[src/rtl/mips_multicycle_ctrl_pkg.sv]
// Shared definitions for the multicycle MIPS controller: state and ALU-op encodings,
// opcode/funct constants, mux select codes and the per-state control word.
package mips_multicycle_ctrl_pkg;

    typedef enum logic [3:0] {
        S_IDLE,
        S_FETCH,
        S_DECODE,
        S_MEM_ADDR,
        S_MEM_RD,
        S_MEM_WB,
        S_MEM_WR,
        S_R_EX,
        S_R_WB,
        S_I_EX,
        S_I_WB,
        S_BRANCH,
        S_JUMP
    } state_t;

    typedef enum logic [2:0] {
        ALU_ADD    = 3'b000,
        ALU_SUB    = 3'b001,
        ALU_AND    = 3'b010,
        ALU_OR     = 3'b011,
        ALU_XOR    = 3'b100,
        ALU_SLT    = 3'b101,
        ALU_ADD_OF = 3'b110
    } alu_op_t;

    localparam logic [5:0] OP_RTYPE = 6'h00;
    localparam logic [5:0] OP_J     = 6'h02;
    localparam logic [5:0] OP_BEQ   = 6'h04;
    localparam logic [5:0] OP_ADDI  = 6'h08;
    localparam logic [5:0] OP_LW    = 6'h23;
    localparam logic [5:0] OP_SW    = 6'h2B;

    localparam logic [5:0] FN_ADD = 6'h20;
    localparam logic [5:0] FN_SUB = 6'h22;
    localparam logic [5:0] FN_AND = 6'h24;
    localparam logic [5:0] FN_OR  = 6'h25;
    localparam logic [5:0] FN_XOR = 6'h26;
    localparam logic [5:0] FN_SLT = 6'h2A;

    localparam logic [1:0] SRCB_REG     = 2'b00;
    localparam logic [1:0] SRCB_FOUR    = 2'b01;
    localparam logic [1:0] SRCB_IMM     = 2'b10;
    localparam logic [1:0] SRCB_IMM_SH2 = 2'b11;

    localparam logic [1:0] PCSRC_ALU    = 2'b00;
    localparam logic [1:0] PCSRC_ALUOUT = 2'b01;
    localparam logic [1:0] PCSRC_JUMP   = 2'b10;

    typedef struct packed {
        alu_op_t    alu_op;
        logic       alu_src_a;
        logic [1:0] alu_src_b;
        logic [1:0] pc_source;
        logic       pc_write;
        logic       iord;
        logic       mem_read;
        logic       mem_write;
        logic       ir_write;
        logic       reg_dst;
        logic       mem_to_reg;
        logic       reg_write;
    } ctrl_t;

    // Moore control word for a state. r_op is the funct-derived ALU op, used only in R_EX.
    function automatic ctrl_t state_ctrl(state_t s, alu_op_t r_op);
        ctrl_t c;
        c = '0;
        case (s)
            S_FETCH: begin
                c.mem_read  = 1'b1;
                c.ir_write  = 1'b1;
                c.pc_write  = 1'b1;
                c.alu_src_b = SRCB_FOUR;
                c.pc_source = PCSRC_ALU;
            end
            S_DECODE:   c.alu_src_b = SRCB_IMM_SH2;
            S_MEM_ADDR: begin
                c.alu_src_a = 1'b1;
                c.alu_src_b = SRCB_IMM;
            end
            S_MEM_RD: begin
                c.iord     = 1'b1;
                c.mem_read = 1'b1;
            end
            S_MEM_WB: begin
                c.mem_to_reg = 1'b1;
                c.reg_write  = 1'b1;
            end
            S_MEM_WR: begin
                c.iord      = 1'b1;
                c.mem_write = 1'b1;
            end
            S_R_EX: begin
                c.alu_src_a = 1'b1;
                c.alu_src_b = SRCB_REG;
                c.alu_op    = r_op;
            end
            S_R_WB: begin
                c.reg_dst   = 1'b1;
                c.reg_write = 1'b1;
            end
            S_I_EX: begin
                c.alu_src_a = 1'b1;
                c.alu_src_b = SRCB_IMM;
                c.alu_op    = ALU_ADD_OF;
            end
            // Overflow suppression of this write is applied at the output.
            S_I_WB: c.reg_write = 1'b1;
            S_BRANCH: begin
                c.alu_src_a = 1'b1;
                c.alu_src_b = SRCB_REG;
                c.alu_op    = ALU_SUB;
                c.pc_source = PCSRC_ALUOUT;
            end
            S_JUMP: begin
                c.pc_source = PCSRC_JUMP;
                c.pc_write  = 1'b1;
            end
            default: c = '0;
        endcase
        return c;
    endfunction

    function automatic logic retires(state_t s);
        return (s == S_MEM_WB) || (s == S_MEM_WR) || (s == S_R_WB) ||
               (s == S_I_WB)   || (s == S_BRANCH) || (s == S_JUMP);
    endfunction

endpackage

[src/rtl/mips_multicycle_ctrl_alu_op_decoder.sv]
// R-type funct decoder: maps Funct to the ALU operation and flags unsupported functs.
module mips_multicycle_ctrl_alu_op_decoder
    import mips_multicycle_ctrl_pkg::*;
(
    input  logic [5:0] funct,
    output alu_op_t    alu_op,
    output logic       funct_legal
);

    always_comb begin
        // NOTE: defaults first so every path assigns both outputs and no latch is inferred.
        alu_op      = ALU_ADD;
        funct_legal = 1'b1;
        case (funct)
            FN_ADD:  alu_op = ALU_ADD;
            FN_SUB:  alu_op = ALU_SUB;
            FN_AND:  alu_op = ALU_AND;
            FN_OR:   alu_op = ALU_OR;
            FN_XOR:  alu_op = ALU_XOR;
            FN_SLT:  alu_op = ALU_SLT;
            default: funct_legal = 1'b0;
        endcase
    end

endmodule

[src/rtl/mips_multicycle_ctrl.sv]
// Multicycle MIPS control FSM: sequences fetch/decode/execute/memory/writeback,
// drives the datapath selects and strobes, and counts retired instructions.
module mips_multicycle_ctrl
    import mips_multicycle_ctrl_pkg::*;
#(
    parameter int unsigned CNT_W = 32
) (
    input  logic             clk,
    input  logic             rst_n,
    input  logic [5:0]       Op,
    input  logic [5:0]       Funct,
    input  logic             Zero,
    input  logic             OF,
    output logic [2:0]       ALU_OP,
    output logic             ALUSrcA,
    output logic [1:0]       ALUSrcB,
    output logic [1:0]       PCSource,
    output logic             PC_Write,
    output logic             IorD,
    output logic             MemRead,
    output logic             MemWrite,
    output logic             IRWrite,
    output logic             RegDst,
    output logic             MemtoReg,
    output logic             RegWrite,
    output logic             Illegal,
    output logic             Ov_Trap,
    output logic [CNT_W-1:0] Instr_Cnt
);

    state_t           state_q, state_d;
    ctrl_t            ctrl_q;
    logic             of_q;
    logic [CNT_W-1:0] instr_cnt_q;
    alu_op_t          r_alu_op;
    logic             funct_legal;
    logic             decode_illegal;

    mips_multicycle_ctrl_alu_op_decoder u_alu_op_decoder (
        .funct       (Funct),
        .alu_op      (r_alu_op),
        .funct_legal (funct_legal)
    );

    always_comb begin
        state_d        = state_q;
        decode_illegal = 1'b0;
        case (state_q)
            S_IDLE:   state_d = S_FETCH;
            S_FETCH:  state_d = S_DECODE;
            S_DECODE: begin
                case (Op)
                    OP_LW, OP_SW: state_d = S_MEM_ADDR;
                    OP_RTYPE: begin
                        if (funct_legal) state_d = S_R_EX;
                        else             decode_illegal = 1'b1;
                    end
                    OP_ADDI: state_d = S_I_EX;
                    OP_BEQ:  state_d = S_BRANCH;
                    OP_J:    state_d = S_JUMP;
                    default: decode_illegal = 1'b1;
                endcase
                if (decode_illegal) state_d = S_FETCH;
            end
            S_MEM_ADDR: state_d = (Op == OP_LW) ? S_MEM_RD : S_MEM_WR;
            S_MEM_RD:   state_d = S_MEM_WB;
            S_R_EX:     state_d = S_R_WB;
            S_I_EX:     state_d = S_I_WB;
            S_MEM_WB, S_MEM_WR, S_R_WB, S_I_WB, S_BRANCH, S_JUMP:
                        state_d = S_FETCH;
            default:    state_d = S_IDLE;
        endcase
    end

    // Control word is registered against the next state, so it is glitch-free and
    // cleared by the asynchronous reset along with the state.
    always_ff @(posedge clk or negedge rst_n) begin
        if (!rst_n) begin
            state_q     <= S_IDLE;
            ctrl_q      <= '0;
            of_q        <= 1'b0;
            instr_cnt_q <= '0;
        end else begin
            // NOTE: non-blocking assignments so every register samples pre-edge values.
            state_q <= state_d;
            ctrl_q  <= state_ctrl(state_d, r_alu_op);
            if (state_q == S_I_EX) of_q <= OF;
            if (retires(state_q))  instr_cnt_q <= instr_cnt_q + CNT_W'(1);
        end
    end

    assign ALU_OP    = ctrl_q.alu_op;
    assign ALUSrcA   = ctrl_q.alu_src_a;
    assign ALUSrcB   = ctrl_q.alu_src_b;
    assign PCSource  = ctrl_q.pc_source;
    // The branch decision is the only Mealy term: Zero arrives in the BRANCH cycle itself.
    assign PC_Write  = ctrl_q.pc_write | ((state_q == S_BRANCH) & Zero);
    assign IorD      = ctrl_q.iord;
    assign MemRead   = ctrl_q.mem_read;
    assign MemWrite  = ctrl_q.mem_write;
    assign IRWrite   = ctrl_q.ir_write;
    assign RegDst    = ctrl_q.reg_dst;
    assign MemtoReg  = ctrl_q.mem_to_reg;
    assign Ov_Trap   = (state_q == S_I_WB) & of_q;
    assign RegWrite  = ctrl_q.reg_write & ~Ov_Trap;
    assign Illegal   = (state_q == S_DECODE) & decode_illegal;
    assign Instr_Cnt = instr_cnt_q;

endmodule

[config.mk]
export PLATFORM = ihp-sg13g2
export DESIGN_NAME = mips_multicycle_ctrl
export DESIGN_NICKNAME = d
export VERILOG_FILES = /design/src/rtl/mips_multicycle_ctrl_pkg.sv /design/src/rtl/mips_multicycle_ctrl_alu_op_decoder.sv /design/src/rtl/mips_multicycle_ctrl.sv
export SDC_FILE = /design/constraint.sdc
export NUM_CORES = 1
export LEC_CHECK = 0
export BUFFER_PORTS_ARGS = -buffer_cell sg13g2_buf_2
export CORE_MARGIN = 35
export CORE_UTILIZATION = 45
export DETAILED_ROUTE_END_ITERATION = 8
export HOLD_SLACK_MARGIN = 0.1
export PLACE_DENSITY = 0.71
export SLEW_MARGIN = 20
export SYNTH_ARGS = -nofsm -noshare
export SYNTH_HDL_FRONTEND = slang
export SYNTH_SLANG_ARGS = --single-unit
[constraint.sdc]
create_clock -name clk -period 1.7 [get_ports clk]
set_input_delay 0.17 -clock clk [delete_from_list [all_inputs] [get_ports clk]]
set_output_delay 0.17 -clock clk [all_outputs]
set_load 0.05 [all_outputs]
==> flow_metrics.env, run 1 <==
export IMPL_area_growth_pct=13.8
export IMPL_power_mw=3.38
export IMPL_antenna_found_initial=0
export IMPL_arrival_ns=1.70
export IMPL_p_leak_nw=312
export IMPL_vdd_ir_drop_max_v=0.00499
export IMPL_diodes=0
export IMPL_finalCritPeriodShare_pct=93.5
export IMPL_grt_pass1_vias=2077
export IMPL_vias_per_cell=5.85
export IMPL_gp_congestion=0.516
export IMPL_clkSlewWorstSetupHoldPaths_ns=0.05
export IMPL_cts_htree_levels=3
export IMPL_ctsLongestPathBuffers=2
export IMPL_port_buffer_count=65
export IMPL_tap_cells=0
export IMPL_finClkSkew_ns=0.00560
export IMPL_rows=26
export IMPL_drv_fanout=0
export IMPL_dr_pass1_iters=4
export IMPL_max_cap_violations=0
export IMPL_preCtsSetupSlack_ns=0.134
export IMPL_postSynthAreaPerCell_sq_um=17.8
export IMPL_top_level_ports=66
export IMPL_worst_pin_slew_ns=0.383
export IMPL_status="completed"
export IMPL_tns_ns=0
export IMPL_drc_errors=0
export IMPL_final_common_cell="buf_2"
export IMPL_max_freq_mhz=629
export IMPL_postRouteAntennaNets=0
export IMPL_nets=366
export IMPL_ys_ff_latch=53
export IMPL_cts_tree="built"
export IMPL_cts_hold_buf=0
export IMPL_die_area_sq_mm=0.0303
export IMPL_initial_core_util_pct=47.8
export IMPL_die_y_microns=174
export IMPL_fin_ws_ns=0.111
export IMPL_synth_area_sq_mm=0.00488
export IMPL_fillers=580
export IMPL_required_ns=1.81
export IMPL_min_path_type="input pin to register"
export IMPL_yosysWarnings=1
export IMPL_layout_common_cells="buf_2 (65), dfrbpq_1 (53), xnor2_1 (25), nand2_1 (23), inv_1 (21)"
export IMPL_clock_sinks=53
export IMPL_cts_setup_buffers=0
export IMPL_path_max_fanout=8
export IMPL_core_region_area_sq_mm=0.0102
export IMPL_grt_max_degree=9
export IMPL_seq_area_frac_synth_pct=53.3
export IMPL_numCtsBuffers=9
export IMPL_rsz0062_at_grt="no"
export IMPL_post_cts_resized=0
export IMPL_clock_root_buffer="buf_4"
export IMPL_final_hold_viol_count=0
export IMPL_drive_gt1_share_pct=23.6
export IMPL_finalSetupViolCount=0
export IMPL_gr_usage_all_layers_pct=4.26
export IMPL_period_needed_ns=1.59
export IMPL_clk_latency_ns=0.24
export IMPL_cp_start_kind="register"
export IMPL_overflow=0
export IMPL_syn_instance_count=274
export IMPL_relSlewSlack_pct=84.7
export IMPL_synthDistinctLibCells=33
export IMPL_post_route_util_pct=54.4
export IMPL_power_density_mw_per_mm2=610
export IMPL_vias=2054
export IMPL_dpl_hpwl_microns=8040
export IMPL_totalWireLength_microns=9660
export IMPL_grt_pass1_wl_microns=14400
export IMPL_critPathKind="register to register"
export IMPL_dr_first_iter_drc_count=88
export IMPL_synth_net_count=290
export IMPL_routedWlPerCell_microns=27.5
export IMPL_die_w_microns=174
export IMPL_drv_slew=0
export IMPL_end_kind="register"
## cell type report
cell class	count	area (sq um)	area share, %
Sequential cell	53	2600	46.8
Clock buffer	9	131	2.36
Multi-Input combinational cell	189	2010	36.3
Clock inverter	3	16.3	0.294
Inverter	18	98.0	1.77
Timing Repair Buffer	79	691	12.5
## critical path, stage by stage, from the launching register on
cell	delay, ns
dfrbpq_1	0.24
nor2b_2	0.19
o21ai_1	0.11
a21o_1	0.21
or4_1	0.30
buf_1	0.19
nor3_2	0.11
xor2_1	0.12
## routing by layer
layer   part of all wire (%)  GRT usage, %  wire length (microns)
Metal4                  0.88             0                     85
Metal3                    47          7.11                   4560
Metal2                    52          10.2                   5020
Metal5                     0             0                      0
## cells in the mapped netlist
library cell,n,share of area [%]
nor2b_1,9,1.7
buf_1,8,1.2
buf_4,2,0.60
and3_1,3,0.78
xnor2_1,25,7.4
or4_1,3,0.89
nand3_1,10,1.9
nor2_1,15,2.2
nor2_2,1,0.22
or2_1,5,0.93
and4_1,2,0.60
nand2b_1,12,2.2
buf_2,1,0.19
inv_1,18,2.0
nor3_1,7,1.3
dfrbpq_1,53,53
nand2_1,23,3.4
a221oi_1,1,0.30
nor4_2,1,0.45
or3_1,3,0.78
nand3b_1,1,0.26
nor4_1,4,0.89
nor3_2,5,1.7
nor2b_2,2,0.52
o21ai_1,12,2.2
xor2_1,8,2.4
buf_8,3,1.5
a21oi_1,11,2.0
mux2_1,3,1.1
nand4_1,8,1.8
a21o_1,5,1.3
and2_1,7,1.3
a22oi_1,3,0.67
## logic make-up (layout without fill, tap and decap cells)
kind of cell | after synthesis | after routing | share of synthesized area [%]
XOR/XNOR | 33 | 33 | 9.83
AND/OR/NAND/NOR | 121 | 121 | 23.8
buffers and inverters | 32 | 109 | 5.43
AO/OA/AOI/OAI | 32 | 32 | 6.55
multiplexers | 3 | 3 | 1.12
flip-flops | 53 | 53 | 53.3
## power breakdown
group          switching (mW)  internal (mW)  total [mW]
registers              0.0797           1.96        2.04
clock network           0.253          0.200       0.454
logic                   0.591          0.302       0.894
## sequential cells by signal (all words and copies together) (netlist names)
| signal | flops |
|---|---|
| state_q | 4 |
| ALUSrcA | 1 |
| MemRead | 1 |
| IRWrite | 1 |
| ctrl_q | 2 |
| PCSource | 2 |
| ALU_OP | 3 |
| ALUSrcB | 2 |
| MemtoReg | 1 |
| RegDst | 1 |
| Instr_Cnt | 32 |
| of_q | 1 |
| IorD | 1 |
| MemWrite | 1 |
## per-stage QoR
| stage | cells | hold WS [ns] | cell area [sq um] |
|---|---|---|---|
| final | 351 | 0.123 | 5550 |
| after global routing | 351 | 0.113 | 5550 |
| after global placement | 339 | 0.270 | 5400 |
| after detailed placement | 339 | 0.277 | 5400 |
| after floorplan | 274 | 0.267 | 4880 |
| after CTS | 351 | 0.115 | 5550 |
## path summary, 6_finish.rpt
check	to	from	depth (start not counted)	slack, ns
min in group asynchronous	state_q[0]	rst_n	1	0.17
max in group asynchronous	Instr_Cnt[29]	rst_n	3	0.99
setup / recovery	Instr_Cnt[20]	state_q[1]	7	0.11
setup reg to reg	Instr_Cnt[20]	state_q[1]	7	0.11
hold reg to reg	Instr_Cnt[29]	Instr_Cnt[29]	1	0.29
hold / removal	of_q	OF	2	0.12
Power figures use the tool's default switching activity.
==> run 2: changes to the inputs <==
==> constraint.sdc (replaced) <==
create_clock -name clk -period 1.85 [get_ports clk]
set_input_delay 0.185 -clock clk [delete_from_list [all_inputs] [get_ports clk]]
set_output_delay 0.185 -clock clk [all_outputs]
set_load 0.05 [all_outputs]
==> flow_metrics.env, run 2 (same netlist as run 1, synthesis figures left out) <==
export IMPL_power_mw=3.10
export IMPL_vdd_ir_drop_max_v=0.00318
export IMPL_tns_ns=0
export IMPL_clkSlewWorstSetupHoldPaths_ns=0.05
export IMPL_finalCritPeriodShare_pct=88.2
export IMPL_drv_fanout=0
export IMPL_top_level_ports=66
export IMPL_postRouteAntennaNets=0
export IMPL_reg2reg_from="state_q[0]"
export IMPL_cts_hold_buf=0
export IMPL_dpl_hpwl_microns=7940
export IMPL_largest_reg_flops=32
export IMPL_antenna_found_initial=0
export IMPL_final_hold_viol_count=0
export IMPL_finalSetupViolCount=0
export IMPL_min_path_type="input pin to asynchronous set/reset pin"
export IMPL_rr_endpoint="Instr_Cnt[22]"
export IMPL_die_w_microns=174
export IMPL_switching_share_pct=27.1
export IMPL_cts_setup_buffers=0
export IMPL_end_kind="register"
export IMPL_multi_input_area_sq_mm=0.00201
export IMPL_nets=368
export IMPL_pwr_share_comb_pct=26.3
export IMPL_drc_errors=0
export IMPL_clock_root_buffer="buf_4"
export IMPL_dr_first_iter_drc_count=78
export IMPL_period_needed_ns=1.63
export IMPL_port_buffer_count=65
export IMPL_preCtsSetupSlack_ns=0.246
export IMPL_clk_latency_ns=0.23
export IMPL_drive_gt1_share_pct=23.5
export IMPL_vias_per_cell=5.84
export IMPL_clkPwrFrac_pct=13.4
export IMPL_numCtsBuffers=9
export IMPL_post_cts_resized=0
export IMPL_routedWlPerCell_microns=26.7
export IMPL_die_area_sq_mm=0.0303
export IMPL_overflow=0
export IMPL_grt_pass1_wl_microns=14000
export IMPL_r2r_slack_ns=0.22
export IMPL_power_internal_mw=2.26
export IMPL_p_switching_mw=0.842
export IMPL_p_seq_share_pct=60.3
export IMPL_grt_max_degree=9
export IMPL_startpoint="state_q[0]"
export IMPL_grt_pass1_vias=2072
export IMPL_required_ns=1.96
export IMPL_cp_start_kind="register"
export IMPL_cts_htree_levels=3
export IMPL_gp_congestion=0.516
export IMPL_worst_pin_slew_ns=0.372
export IMPL_clock_sinks=53
export IMPL_initial_core_util_pct=47.8
export IMPL_gr_usage_all_layers_pct=4.11
export IMPL_ctsLongestPathBuffers=2
export IMPL_layout_common_cells="buf_2 (65), dfrbpq_1 (53), xnor2_1 (25), nand2_1 (23), inv_1 (21)"
export IMPL_rsz0062_at_grt="no"
export IMPL_diodes=0
export IMPL_die_y_microns=174
export IMPL_rows=26
export IMPL_arrival_ns=1.75
export IMPL_dr_pass1_iters=4
export IMPL_critPathKind="register to register"
export IMPL_drv_slew=0
export IMPL_core_region_area_sq_mm=0.0102
export IMPL_regArea_sq_mm=0.00260
export IMPL_status="completed"
export IMPL_fin_ws_ns=0.218
export IMPL_path_max_fanout=8
export IMPL_relSlewSlack_pct=85.2
export IMPL_area_growth_pct=14.1
export IMPL_cts_tree="built"
export IMPL_final_common_cell="buf_2"
export IMPL_max_cap_violations=0
export IMPL_p_leak_nw=315
export IMPL_totalWireLength_microns=9440
export IMPL_r2r_cells=8
export IMPL_tap_cells=0
export IMPL_fillers=576
export IMPL_power_density_mw_per_mm2=558
export IMPL_finClkSkew_ns=0.00499
export IMPL_vias=2061
export IMPL_whs_ns=0.152
export IMPL_max_freq_mhz=613
==> run 2: cell count changes in the layout (fill, tap and decap cells not counted), sizes merged <==
cell and delta:
buf +2
==> run 2: per-stage QoR <==
stage          util (%)  area (sq um)  std cells
2_1_floorplan         -          4880        274
3_3_place_gp       53.1          5410        341
3_5_place_dp       53.1          5410        341
4_1_cts            54.6          5560        353
5_1_grt            54.6          5560        353
6_report           54.6          5560        353
==> run 2: final cells by class <==
class,instances,share of cell area (%)
flip-flops and latches,53,46.7
multi-input cells,189,36.2
repair buffers,81,12.7
clock buffers,9,2.35
inverters,18,1.76
clock inverters,3,0.294
==> run 2: critical path: stages, from the launching register on <==
cell and delay (ns):
dfrbpq_1 0.21, buf_1 0.14, nor2b_2 0.13, o21ai_1 0.11, a21o_1 0.20, or4_1 0.28
buf_1 0.20, nor3_2 0.12, xor2_1 0.11
==> run 2: routing by layer <==
metal / vias to the layer above / global-route usage [%] / wire, microns
Metal1: 1112 / - / -
Metal2: 904 / 9.59 / 4800
Metal3: 45 / 7.10 / 4500
Metal4: 0 / 0 / 135
Metal5: - / 0 / 0
==> run 2: worst max-delay path by stage <==
| stage | slack, ns | end | cells after the start |
|---|---|---|---|
| final | 0.22 | Instr_Cnt[22] | 8 |
| after global routing | 0.09 | Instr_Cnt[22] | 8 |
| after CTS | 0.22 | Instr_Cnt[22] | 8 |
| after detailed placement | 0.25 | Instr_Cnt[22] | 8 |
| after global placement | 0.33 | Instr_Cnt[24] | 8 |
| after floorplan | 0.38 | Instr_Cnt[27] | 7 |
==> run 2: power groups by stage <==
stage / Clock, mW / Combinational (mW) / Sequential, mW
detailed placement: 0 / 0.824 / 1.89
CTS: 0.432 / 0.826 / 1.87
global route: 0.473 / 0.876 / 1.88
finish: 0.417 / 0.816 / 1.87
global placement: 0 / 0.817 / 1.89
floorplan: 0 / 0.500 / 2.02
==> run 3: changes to the inputs <==
--- a/config.mk
+++ b/config.mk
@@ -9,6 +9,7 @@
 export CORE_MARGIN = 35
 export CORE_UTILIZATION = 45
 export DETAILED_ROUTE_END_ITERATION = 8
+export GPL_TIMING_DRIVEN = 0
 export HOLD_SLACK_MARGIN = 0.1
 export PLACE_DENSITY = 0.71
 export SLEW_MARGIN = 20
==> constraint.sdc (replaced) <==
create_clock -name clk -period 1.85 [get_ports clk]
set_input_delay 0.185 -clock clk [delete_from_list [all_inputs] [get_ports clk]]
set_output_delay 0.185 -clock clk [all_outputs]
set_load 0.1 [all_outputs]
==> flow_metrics.env, run 3 (same netlist as run 1, synthesis figures left out) <==
export IMPL_area_growth_pct=17.1
export IMPL_cp_common_cell="buf_4"
export IMPL_postRouteAntennaNets=0
export IMPL_max_freq_mhz=579
export IMPL_final_common_cell="buf_2"
export IMPL_diodes=0
export IMPL_ctsLongestPathBuffers=2
export IMPL_clock_root_buffer="buf_4"
export IMPL_die_area_sq_mm=0.0303
export IMPL_critPathKind="register to register"
export IMPL_vdd_ir_drop_max_v=0.00453
export IMPL_status="completed"
export IMPL_dpl_hpwl_microns=8060
export IMPL_arrival_ns=1.83
export IMPL_cp_start_kind="register"
export IMPL_overflow=0
export IMPL_drive_gt1_share_pct=24.7
export IMPL_gr_usage_all_layers_pct=4.27
export IMPL_post_route_util_pct=56.0
export IMPL_finalSetupViolCount=0
export IMPL_wl_metal3_microns=4700
export IMPL_r2r_slack_ns=0.12
export IMPL_r2r_cells=11
export IMPL_period_needed_ns=1.73
export IMPL_tns_ns=0
export IMPL_crit_slowest_cell="or4_1"
export IMPL_port_buffer_count=65
export IMPL_largest_reg_flops=32
export IMPL_layout_common_cells="buf_2 (67), dfrbpq_1 (53), xnor2_1 (25), nand2_1 (23), inv_1 (21)"
export IMPL_clock_sinks=53
export IMPL_required_ns=1.95
export IMPL_initial_core_util_pct=47.8
export IMPL_power_mw=3.42
export IMPL_finClkSkew_ns=0.00406
export IMPL_top_level_ports=66
export IMPL_p_leak_nw=305
export IMPL_fillers=583
export IMPL_cts_tree="built"
export IMPL_reg2reg_from="state_q[2]"
export IMPL_drv_fanout=0
export IMPL_min_path_type="input pin to register"
export IMPL_core_region_area_sq_mm=0.0102
export IMPL_drc_errors=0
export IMPL_nets=379
export IMPL_crit_buf_inv=5
export IMPL_hold_end="of_q"
export IMPL_finalCritPeriodShare_pct=93.4
export IMPL_die_w_microns=174
export IMPL_clk_latency_ns=0.23
export IMPL_path_max_fanout=8
export IMPL_final_hold_viol_count=0
export IMPL_cts_hold_buf=0
export IMPL_hold_start="OF"
export IMPL_gp_congestion=0.513
export IMPL_fin_area_sq_mm=0.00571
export IMPL_grt_max_degree=9
export IMPL_drv_slew=0
export IMPL_top_layer_used="Metal4"
export IMPL_dr_first_iter_drc_count=78
export IMPL_max_cap_violations=0
export IMPL_vias=2055
export IMPL_metal2Wirelength_microns=5000
export IMPL_grt_pass1_vias=2180
export IMPL_numCtsBuffers=9
export IMPL_cp_cell_sequence="buf_8 -> buf_1 -> nor2b_2 -> o21ai_1 -> a21o_1 -> buf_4 -> or4_1 -> buf_4 -> buf_2 -> nor3_1 -> xnor2_1"
export IMPL_placedInstanceArea_sq_mm=0.00556
export IMPL_antenna_found_initial=0
export IMPL_metal4_length_microns=69
export IMPL_grt_pass1_wl_microns=14700
export IMPL_end_kind="register"
export IMPL_rsz0062_at_grt="no"
export IMPL_rows=26
export IMPL_dr_pass1_iters=4
export IMPL_totalWireLength_microns=9760
export IMPL_tap_cells=0
export IMPL_die_y_microns=174
export IMPL_rr_endpoint="Instr_Cnt[27]"
export IMPL_cpPeakStageDelay_ns=0.24
export IMPL_worst_pin_slew_ns=0.377
export IMPL_vias_per_cell=5.65
export IMPL_power_density_mw_per_mm2=600
export IMPL_cpLargestDelayFamily="simple AND/OR/NAND/NOR gates"
export IMPL_holdPathStages=2
export IMPL_cts_htree_levels=3
export IMPL_clkSlewWorstSetupHoldPaths_ns=0.05
export IMPL_routedWlPerCell_microns=26.8
export IMPL_relSlewSlack_pct=85.0
## run 3: changes by cell type in the layout (fill, tap and decap cells not counted)
cell	delta
buf_1	+4
buf_2	+2
buf_4	+2
buf_8	+3
## run 3: what timing repair did
item                                    in CTS  in global routing
resized for setup                            0                  1
setup buffers                                0                  0
endpoints found under the setup margin       0                  4
## run 3: cell type report
cell class	instances	area (sq um)	area share, %
Sequential cell	53	2600	45.5
Buffer	14	167	2.92
Clock inverter	3	16.3	0.286
Clock buffer	9	131	2.29
Timing Repair Buffer	78	686	12.0
Inverter	18	98.0	1.72
Multi-Input combinational cell	189	2010	35.3
## run 3: report_power, final
| part | internal [mW] | switching [mW] |
|---|---|---|
| Combinational | 0.340 | 0.801 |
| Clock | 0.184 | 0.238 |
| Sequential | 1.80 | 0.0614 |
| Total | 2.32 | 1.10 |
## run 3: worst max path at each step
stage,from,endpoint,slack [ns],cells past startpoint
3_5_place_dp,state_q[2],Instr_Cnt[27],0.08,11
2_1_floorplan,Instr_Cnt[4],Instr_Cnt[27],0.19,7
5_1_grt,state_q[2],Instr_Cnt[27],0.008,11
3_3_place_gp,state_q[1],Instr_Cnt[27],0.37,8
4_1_cts,state_q[2],Instr_Cnt[27],0.06,11
6_report,state_q[2],Instr_Cnt[27],0.12,11
## run 3: per-layer routing
metal | vias up | global-route usage, %
Metal1 | 1136 | -
Metal2 | 891 | 9.66
Metal3 | 28 | 7.62
Metal4 | 0 | 0
Metal5 | - | 0
## run 3: stage by stage
stage / std cells / worst slack, ns / hold slack, ns
final: 364 / 0.122 / 0.152
after global placement: 339 / 0.375 / 0.269
after CTS: 364 / 0.0630 / 0.143
after detailed placement: 352 / 0.0790 / 0.278
after global routing: 364 / 0.00827 / 0.150
after floorplan: 274 / 0.186 / 0.282
